[src/rtl/beat_interval_averager.sv]
// Averages N_SAMPLES 8-bit beat intervals using an external 8-bit combinational
// adder, two byte-additions per sample, and emits the truncated window mean.
module beat_interval_averager #(
  parameter int N_SAMPLES = 4,
  parameter int SHIFT     = 2
) (
  input  logic        clk,
  input  logic        reset,
  input  logic        clear,
  input  logic        sample_valid,
  input  logic [7:0]  sample,
  output logic        sample_ready,
  output logic [7:0]  add_a,
  output logic [7:0]  add_b,
  output logic        add_ci,
  input  logic [7:0]  add_y,
  input  logic        add_c,
  output logic [15:0] sum,
  output logic [7:0]  avg,
  output logic        avg_valid
);

  typedef enum logic [1:0] {
    IDLE   = 2'd0,
    ADD_LO = 2'd1,
    ADD_HI = 2'd2,
    DONE   = 2'd3
  } state_t;

  localparam logic [4:0] LAST_CNT = 5'(N_SAMPLES - 1);

  state_t      state_q, state_d;
  logic [7:0]  samp_q, samp_d;
  logic [15:0] sum_q, sum_d;
  logic [4:0]  cnt_q, cnt_d;
  logic        cy_q, cy_d;
  logic [7:0]  avg_q, avg_d;

  // State register and datapath registers
  always_ff @(posedge clk) begin
    if (reset) begin
      state_q <= IDLE;
      samp_q  <= 8'd0;
      sum_q   <= 16'd0;
      cnt_q   <= 5'd0;
      cy_q    <= 1'b0;
      avg_q   <= 8'd0;
    end else begin
      state_q <= state_d;
      samp_q  <= samp_d;
      sum_q   <= sum_d;
      cnt_q   <= cnt_d;
      cy_q    <= cy_d;
      avg_q   <= avg_d;
    end
  end

  // Next-state, datapath updates and adder operand selection
  always_comb begin
    state_d = state_q;
    samp_d  = samp_q;
    sum_d   = sum_q;
    cnt_d   = cnt_q;
    cy_d    = cy_q;
    avg_d   = avg_q;
    add_a   = 8'd0;
    add_b   = 8'd0;
    add_ci  = 1'b0;
    case (state_q)
      IDLE: begin
        if (sample_valid) begin
          samp_d  = sample;
          state_d = ADD_LO;
        end else begin
          state_d = IDLE;
        end
      end
      ADD_LO: begin
        add_a       = sum_q[7:0];
        add_b       = samp_q;
        sum_d[7:0]  = add_y;
        cy_d        = add_c;
        state_d     = ADD_HI;
      end
      ADD_HI: begin
        add_a  = sum_q[15:8];
        add_ci = cy_q;
        // The final window sum exists only on the adder output this cycle
        if (cnt_q == LAST_CNT) begin
          avg_d   = 8'({add_y, sum_q[7:0]} >> SHIFT);
          sum_d   = 16'd0;
          cnt_d   = 5'd0;
          state_d = DONE;
        end else begin
          sum_d[15:8] = add_y;
          cnt_d       = cnt_q + 5'd1;
          state_d     = IDLE;
        end
      end
      DONE: begin
        state_d = IDLE;
      end
      default: begin
        state_d = IDLE;
      end
    endcase
    if (clear) begin
      samp_d  = samp_q;
      sum_d   = 16'd0;
      cnt_d   = 5'd0;
      cy_d    = 1'b0;
      avg_d   = avg_q;
      state_d = IDLE;
    end else begin
      state_d = state_d;
    end
  end

  assign sample_ready = (state_q == IDLE);
  assign avg_valid    = (state_q == DONE);
  assign sum          = sum_q;
  assign avg          = avg_q;

endmodule

[config.mk]
export PLATFORM = asap7
export DESIGN_NAME = beat_interval_averager
export DESIGN_NICKNAME = d
export VERILOG_FILES = /design/src/rtl/beat_interval_averager.sv
export SDC_FILE = /design/constraint.sdc
export NUM_CORES = 1
export LEC_CHECK = 0
export ABC_AREA = 1
export BUFFER_PORTS_ARGS = -buffer_cell BUFx2_ASAP7_75t_R
export CAP_MARGIN = 15
export CELL_PAD_IN_SITES_DETAIL_PLACEMENT = 1
export CELL_PAD_IN_SITES_GLOBAL_PLACEMENT = 1
export CORE_MARGIN = 1.5
export CORE_UTILIZATION = 44
export CORNER = TC
export CTS_CLUSTER_SIZE = 25
export DETAILED_ROUTE_END_ITERATION = 12
export PLACE_DENSITY = 0.9
export SYNTH_ARGS = -nofsm -noshare
export SYNTH_HDL_FRONTEND = slang
export SYNTH_SLANG_ARGS = --single-unit
[constraint.sdc]
# times in ps, capacitances in fF
create_clock -name clk -period 400 [get_ports clk]
set_clock_uncertainty 10 [all_clocks]
set_input_delay 80 -clock clk [delete_from_list [all_inputs] [get_ports clk]]
set_output_delay 80 -clock clk [all_outputs]
set_load 5 [all_outputs]
==> results of run 1 <==
==> sequential cells by signal, indices dropped and copies added, names as in the netlist <==
name,flops
state_q,2
sum,16
avg,8
samp_q,8
cy_q,1
cnt_q,5
==> cells in the final DEF (no fill, tap or decap) <==
cell type,n
INVx1,38
NAND3x1,9
INVx2,2
NAND3x2,1
NAND2x2,3
AOI211x1,8
OA21x2,9
OR3x1,1
AND2x2,1
OAI21x1,9
AND3x1,3
NOR2x2,3
NOR2x1,17
NAND2x1,23
BUFx2,68
DFFHQNx2,1
INVx3,1
DFFHQNx1,39
OA211x2,1
BUFx4f,2
AND4x1,1
AO22x1,8
AO21x1,9
AOI21x1,25
INVx4,2
==> per-stage QoR <==
step	hold WS (ps)	area, um2	total power [mW]	util	cells
2_1_floorplan	53.1	29.6	0.145	-	223
3_3_place_gp	52.8	34.8	0.150	0.544	334
3_5_place_dp	53.7	34.8	0.151	0.544	334
4_1_cts	29.9	35.5	0.209	0.555	342
5_1_grt	27.4	35.5	0.213	0.556	342
6_report	31.0	35.5	0.208	0.556	342
==> final timing paths <==
check	start	end
max	state_q[1]	add_b[5]
min	sample[4]	samp_q[4]
max reg2reg	state_q[0]	sum[0]
min reg2reg	avg[4]	avg[4]
==> logic make-up (layout without fill, tap and decap cells) <==
kind of cell | after synthesis | count (layout) | share of synthesized area
buffers and inverters | 52 | 113 | 0.102
DFF | 40 | 40 | 0.394
and+or+nand+nor | 62 | 62 | 0.225
AOI/OAI and AO/OA | 69 | 69 | 0.279
==> power by group through the flow <==
stage | registers [mW] | logic [mW] | clock network [mW]
after global placement | 0.128 | 0.0223 | 0
after global routing | 0.123 | 0.0238 | 0.0661
after CTS | 0.123 | 0.0227 | 0.0635
final | 0.123 | 0.0225 | 0.0625
after floorplan | 0.128 | 0.0175 | 0
after detailed placement | 0.128 | 0.0225 | 0
==> worst reg2reg max path, stage by stage, from the launching register on <==
cell and delay (ps):
DFFHQNx1 89, NAND2x1 71, NOR2x1 43, AOI21x1 59
NAND2x1 25, AOI21x1 17
==> repair_timing <==
action / in CTS / in global routing
setup buffers: 0 / 0
resized for setup: 2 / 1
endpoints found under the setup margin: 8 / 8
==> layer usage <==
layer / track usage / vias to the layer above / part of all wire
M7: 0 / - / 0
M2: 0.128 / 1062 / 0.39
M1: - / 837 / -
M4: 0.0245 / 39 / 0.061
M3: 0.137 / 95 / 0.50
M6: 0 / 0 / 0
M5: 0.0237 / 0 / 0.047
==> cell type report <==
cell class,instances,area (um2)
Inverter,42,1.95
Clock inverter,1,0.0729
Clock buffer,7,0.598
Tap cell,58,1.69
Sequential cell,40,11.7
Multi-Input combinational cell,131,14.9
Timing Repair Buffer,63,4.59
Fill cell,481,28.4
==> reports/metrics.yaml, run 1 <==
yosys:
  synthCells: 223
  ys_top_cells_by_count: "DFFHQNx1, INVx1, AOI21x1"
  netlist.area_leader.share: 0.394
  syn_avg_cell_area_um2: 0.133
  seq_area_frac_synth: 0.394
  synth.cell_area_um2: 29.6
  synth_area_leaders: "DFFHQNx1, AOI21x1, NAND2x1, INVx1, NOR2x1"
  synthesis.nets: 244
  async_flop_share: 0
  yosysUniqueCellTypes: 26
  synth_area_leader_cell: "DFFHQNx1"
  yosys_warnings: 1
  yosys_register_bits: 40
  yosysMostFrequentCell: "DFFHQNx1"
  synthFlopType: "DFFHQNx1"
grt:
  gr-total-overflow: 0
  grt_pass1_vias: 2169
  grt_max_degree: 19
  grt.total_usage: 0.0647
  grt_pass1_wl_um: 1030
detailed_routing:
  drc_errors: 0
  m4_length_um: 39
  dr_wl_m3_um: 321
  m2_length_um: 246
  routed-via-count: 2033
  ant_nets: 0
  drt_pass1_iterations: 2
  routed_wl_um: 637
  drtIter0Drc: 53
  vias_per_cell: 5.94
  wl_per_cell_um: 1.86
critical_path:
  cpMaxStageDelayCell: "DFFHQNx2"
  crit_family: "buffers and inverters"
  rrSetupSlack_ps: 73
  crit_type: "reg2out"
  crit_required_ps: 310
  crit_chain: "INVx1, NOR2x2, INVx4, NOR2x1, BUFx2"
  slowest_delay_ps: 82
  worstSetupEndpointType: "primary output"
  worstPathMaxFanout: 18
  reg2regPathDepth: 5
  crit_buf_inv: 3
  path_depth: 5
  start_kind: "flip-flop"
  crit_arrival_ps: 297
clock_network:
  clock_latency_ps: 55
  clk_path_buf_depth: 2
  cts_buffers: 5
  cts-hold-fix-buffers: 0
  htree_levels: 2
  cts_root_buf: "BUFx2"
  cts.sinks: 40
  path_clk_slew_ps: 38
  cts_tree: "done"
timing:
  rsz0062_at_grt: "no"
  timing.slew.headroom: 0.648
  layout_min_cycle_time_ps: 387
  slew_viol_final: 0
  hold_viol_final: 0
  setup_ws_ps: 13.5
  max_freq_ghz: 2.59
  final-setup-viol-count: 0
  worstMarginPinSlew_ps: 113
  fin_crit_sh: 0.966
  tns_ps: 0
placement:
  io_buffers: 63
  dp_hpwl_um: 486
  gp_routability_congestion: 0.509
  dp_slack_ps: 55.9
final_layout:
  layout.nets: 304
  diodes: 0
  area_delta_synth_final_pct: 20.0
  drive_above_1_share: 0.331
pwr:
  switching_share: 0.273
  switchingPower_mw: 0.0566
  sequentialPowerShare: 0.591
  vdd_drop_max_mv: 1.51
  combPwrFrac: 0.108
  internal_power_mw: 0.151
  clkPwrFrac: 0.301
  leakagePower_nw: 30.8
  p_per_area_nw_per_um2: 5850
worst_hold_path:
  min_path_cells: 2
  holdCritPathClass: "in2reg"
floorplanning:
  core_um2: 63.8
  ioPinCount: 64
  rows: 29
  die_width_um: 11.2
  dieArea_um2: 125
  initial_utilization: 0.463
  die_h_um: 11.2
flow_run:
  drv_cap: 0
outcome:
  status: "finished clean"
Power figures use the tool's default switching activity.
==> run 2: changes to the inputs <==
--- a/config.mk
+++ b/config.mk
@@ -10,7 +10,6 @@
 export CAP_MARGIN = 15
 export CELL_PAD_IN_SITES_DETAIL_PLACEMENT = 1
 export CELL_PAD_IN_SITES_GLOBAL_PLACEMENT = 1
-export CORE_MARGIN = 1.5
 export CORE_UTILIZATION = 44
 export CORNER = TC
 export CTS_CLUSTER_SIZE = 25
==> run 2 against run 1 <==
  * Worst hold slack worse by 0.50 ps
  * Global-route usage up 0.94 points
  * Critical endpoint is now add_a[1]
  * Count of clock-buffer cells in the layout unchanged
  * Critical path depth unchanged
  * Critical path type unchanged
  * Die area down 17%
==> reports/metrics.yaml, run 2 (synthesized netlist as in run 1, its figures left out) <==
clock_network:
  postCtsSetupBuffers: 0
  cts.sinks: 40
  htree_levels: 2
  cts_resized: 0
  cts_root_buf: "BUFx2"
  clk_path_buf_depth: 2
  cts-hold-fix-buffers: 0
  clock_latency_ps: 54
  cts_buffers: 5
  path_clk_slew_ps: 39
  cts_tree: "done"
timing:
  final-setup-viol-count: 0
  worstMarginPinSlew_ps: 112
  layout_min_cycle_time_ps: 388
  max_freq_ghz: 2.57
  tns_ps: 0
  rsz0062_at_grt: "no"
  hold_viol_final: 0
  timing.slew.headroom: 0.651
  slew_viol_final: 0
  fin_hold_ws_ps: 30.5
  fin_crit_sh: 0.971
grt:
  grt_pass1_wl_um: 960
  gr-total-overflow: 0
  grt_max_degree: 19
  grt.total_usage: 0.0740
  grt_pass1_vias: 2141
final_layout:
  area_delta_synth_final_pct: 20.5
  layout_common_cells: "BUFx2, DFFHQNx1, INVx1"
  final_common_cell: "BUFx2"
  drive_above_1_share: 0.330
  layout.nets: 305
  largest_register_ffs: 16
  diodes: 0
detailed_routing:
  routed-via-count: 2096
  drt_pass1_iterations: 2
  drtIter0Drc: 62
  wl_per_cell_um: 1.73
  dr_wl_m3_um: 311
  drc_errors: 0
  vias_per_cell: 6.08
  m4_length_um: 44
  routed_wl_um: 598
  ant_nets: 0
  m2_length_um: 212
critical_path:
  crit_required_ps: 310
  crit_type: "reg2out"
  worstSetupEndpointType: "primary output"
  start_kind: "flip-flop"
  crit_arrival_ps: 298
  worstPathMaxFanout: 17
pwr:
  sequentialPowerShare: 0.579
  vdd_drop_max_mv: 2.05
  combPwrFrac: 0.106
  p_per_area_nw_per_um2: 5950
  switchingPower_mw: 0.0569
  switching_share: 0.268
  clkPwrFrac: 0.315
  internal_power_mw: 0.155
  leakagePower_nw: 30.9
worst_hold_path:
  holdCritPathClass: "in2reg"
placement:
  gp_routability_congestion: 0.524
  dp_hpwl_um: 470
  io_buffers: 63
floorplanning:
  ioPinCount: 64
  core_um2: 66.0
  die_h_um: 10.2
  die_width_um: 10.2
  dieArea_um2: 104
  initial_utilization: 0.448
  rows: 30
outcome:
  status: "finished clean"
flow_run:
  drv_cap: 0
-- run 2: cell count changes in the layout (fill, tap and decap cells not counted), sizes merged --
cell and delta:
BUF +1
-- run 2: metal layers --
metal	share of wire	GRT usage	vias up
M7	0	0	-
M6	0	0	0
M5	0.048	0.0239	0
M4	0.074	0.0298	44
M3	0.52	0.161	96
M2	0.35	0.143	1117
M1	-	-	839
-- run 2: layout make-up --
class	count	area (um2)
multi-input combinational	131	14.9
clock buffer	7	0.642
inverter	42	1.92
sequential	40	11.7
clock inverter	1	0.0729
tap	60	1.75
timing repair buffer	64	4.68
fill	507	30.4
-- run 2: worst paths after layout --
path,end,startpoint,slack (ps),cells past startpoint
min,samp_q[1],sample[1],30,2
min reg2reg,avg[4],avg[4],52,3
max,add_a[1],state_q[1],12,5
max reg2reg,sum[0],state_q[1],69,6
-- run 2: stage by stage --
stage	cell area, um2	utilization	setup WS, ps	instances	power (mW)
floorplan	29.6	-	94.4	223	0.145
global placement	34.9	0.528	83.1	337	0.150
detailed placement	34.9	0.528	78.0	337	0.151
CTS	35.6	0.539	12.8	345	0.213
global route	35.6	0.539	1.10	345	0.217
finish	35.6	0.539	11.5	345	0.212
-- run 2: power groups by stage --
stage	Clock [mW]	Sequential (mW)	Combinational, mW
CTS	0.0673	0.123	0.0226
global placement	0	0.128	0.0224
detailed placement	0	0.128	0.0226
finish	0.0667	0.123	0.0225
floorplan	0	0.128	0.0175
global route	0.0712	0.123	0.0235
-- run 2: critical path, cell delays in order, from the launching register on --
cell      delay (ps)
DFFHQNx1          82
INVx1             34
NOR2x2            17
BUFx3             38
AO22x1            38
BUFx2             28
==> run 3: changes to the inputs <==
==> constraint.sdc (replaced) <==
# times in ps, capacitances in fF
create_clock -name clk -period 400 [get_ports clk]
set_clock_uncertainty 10 [all_clocks]
set_input_delay 120 -clock clk [delete_from_list [all_inputs] [get_ports clk]]
set_output_delay 120 -clock clk [all_outputs]
set_load 5 [all_outputs]
==> run 3 against run 2 <==
  * Power fell by 1.0%
  * Final area increased by 1.6%
  * Worst hold slack improved by 22 ps
  * Cell count rose by 1.7%
  * Sequential share of layout area fell by 0.47 points
  * Die area stayed put
  * Wire length unchanged
  * First-iteration DRC count shrank 53%
  * Count of clock-buffer cells in the layout is the same
  * Global-route usage is essentially flat
  * Critical path depth is 1 lower
  * Via count increased by 0.81%
==> reports/metrics.yaml, run 3 (synthesized netlist as in run 1, its figures left out) <==
outcome:
  status: "finished clean"
clock_network:
  clock_latency_ps: 54
  cts_tree: "done"
  cts.sinks: 40
  cts_root_buf: "BUFx2"
  htree_levels: 2
  clk_path_buf_depth: 2
  path_clk_slew_ps: 37
  cts_buffers: 5
timing:
  layout_min_cycle_time_ps: 390
  tns_ps: 0
  hold_viol_final: 0
  max_freq_ghz: 2.56
  slew_viol_final: 0
  worstMarginPinSlew_ps: 113
  setup_ws_ps: 10.1
  fin_hold_ws_ps: 52.9
  timing.slew.headroom: 0.647
  fin_crit_sh: 0.975
  final-setup-viol-count: 0
final_layout:
  largest_register_ffs: 16
  area_delta_synth_final_pct: 22.4
  layout.nets: 312
  final_cells: 351
  final_common_cell: "BUFx2"
  design_area_um2: 36.2
  layout_common_cells: "BUFx2, DFFHQNx1, INVx1"
  diodes: 0
  fin_util: 0.548
  drive_above_1_share: 0.347
detailed_routing:
  drc_errors: 0
  wl_per_cell_um: 1.70
  routed-via-count: 2113
  routed_wl_um: 598
  vias_per_cell: 6.02
  ant_nets: 0
  drtIter0Drc: 29
  drt_pass1_iterations: 3
pwr:
  vdd_drop_max_mv: 1.34
  leakagePower_nw: 32.1
  p_per_area_nw_per_um2: 5790
  total_power_mw: 0.210
critical_path:
  crit_required_ps: 270
  crit_arrival_ps: 260
  r2r-start: "state_q[0]"
  r2r-end: "sum[1]"
  crit_type: "reg2out"
  crit_end: "add_a[0]"
  rrSetupSlack_ps: 92
  startpoint: "state_q[0]"
  reg2regPathDepth: 7
  start_kind: "flip-flop"
  worstSetupEndpointType: "primary output"
  worstPathMaxFanout: 18
grt:
  grt_pass1_vias: 2174
  gr-total-overflow: 0
  grt_max_degree: 19
  grt.total_usage: 0.0741
  grt_pass1_wl_um: 966
placement:
  dp_slack_ps: 45.0
  place_area_um2: 35.3
  io_buffers: 63
  dp_hpwl_um: 459
  dp.cells: 341
  gp_routability_congestion: 0.524
floorplanning:
  ioPinCount: 64
  initial_utilization: 0.448
  core_um2: 66.0
  dieArea_um2: 104
  rows: 30
  die_h_um: 10.2
  die_width_um: 10.2
flow_run:
  drv_cap: 0
worst_hold_path:
  holdCritPathClass: "reg2reg"
run 3: changes by cell type in the layout (fill, tap and decap cells not counted):
cell | before | now
DFFHQNx2 | 0 | 1
BUFx3 | 1 | 8
DFFHQNx1 | 40 | 39
INVx2 | 3 | 2
run 3: worst min-delay path by stage:
| stage | startpoint | to | slack, ps | cells past startpoint |
|---|---|---|---|---|
| after floorplan | cnt_q[1] | cnt_q[1] | 53 | 2 |
| after global placement | avg[4] | avg[4] | 53 | 3 |
| after detailed placement | avg[7] | avg[7] | 55 | 3 |
| after CTS | avg[7] | avg[7] | 54 | 3 |
| after global routing | avg[3] | avg[3] | 56 | 3 |
| final | avg[5] | avg[5] | 53 | 3 |
run 3: cell type report:
class	instances	area (um2)
multi-input cells	131	14.9
inverters	42	1.94
clock buffers	7	0.642
flip-flops and latches	40	11.7
well taps	60	1.75
repair buffers	71	5.29
fillers	494	29.9
run 3: worst max-delay path, cell delays in order (launching register included):
cell	delay, ps
DFFHQNx2	85
INVx4	16
NOR2x2	35
AO22x1	40
BUFx2	28
run 3: where the power goes:
part / leakage, nW / internal, mW / total [mW] / switching, mW
logic: 22.5 / 0.00868 / 0.0238 / 0.0151
registers: 8.86 / 0.120 / 0.123 / 0.00217
clock network: 0.716 / 0.0257 / 0.0631 / 0.0374
total: 32.1 / 0.155 / 0.210 / 0.0547
run 3: metal layers:
| layer | wire length (um) | GRT usage | vias to the layer above |
|---|---|---|---|
| M5 | 32 | 0.0264 | 0 |
| M3 | 303 | 0.158 | 97 |
| M2 | 220 | 0.148 | 1117 |
| M6 | 0 | 0 | 0 |
| M4 | 41 | 0.0270 | 47 |
| M7 | 0 | 0 | - |
| M1 | - | - | 852 |
run 3: repair_timing:
item	4_1_cts	5_1_grt
hold buffers	0	0
resized for setup	1	1
setup endpoints to repair	9	13
setup buffers	0	3
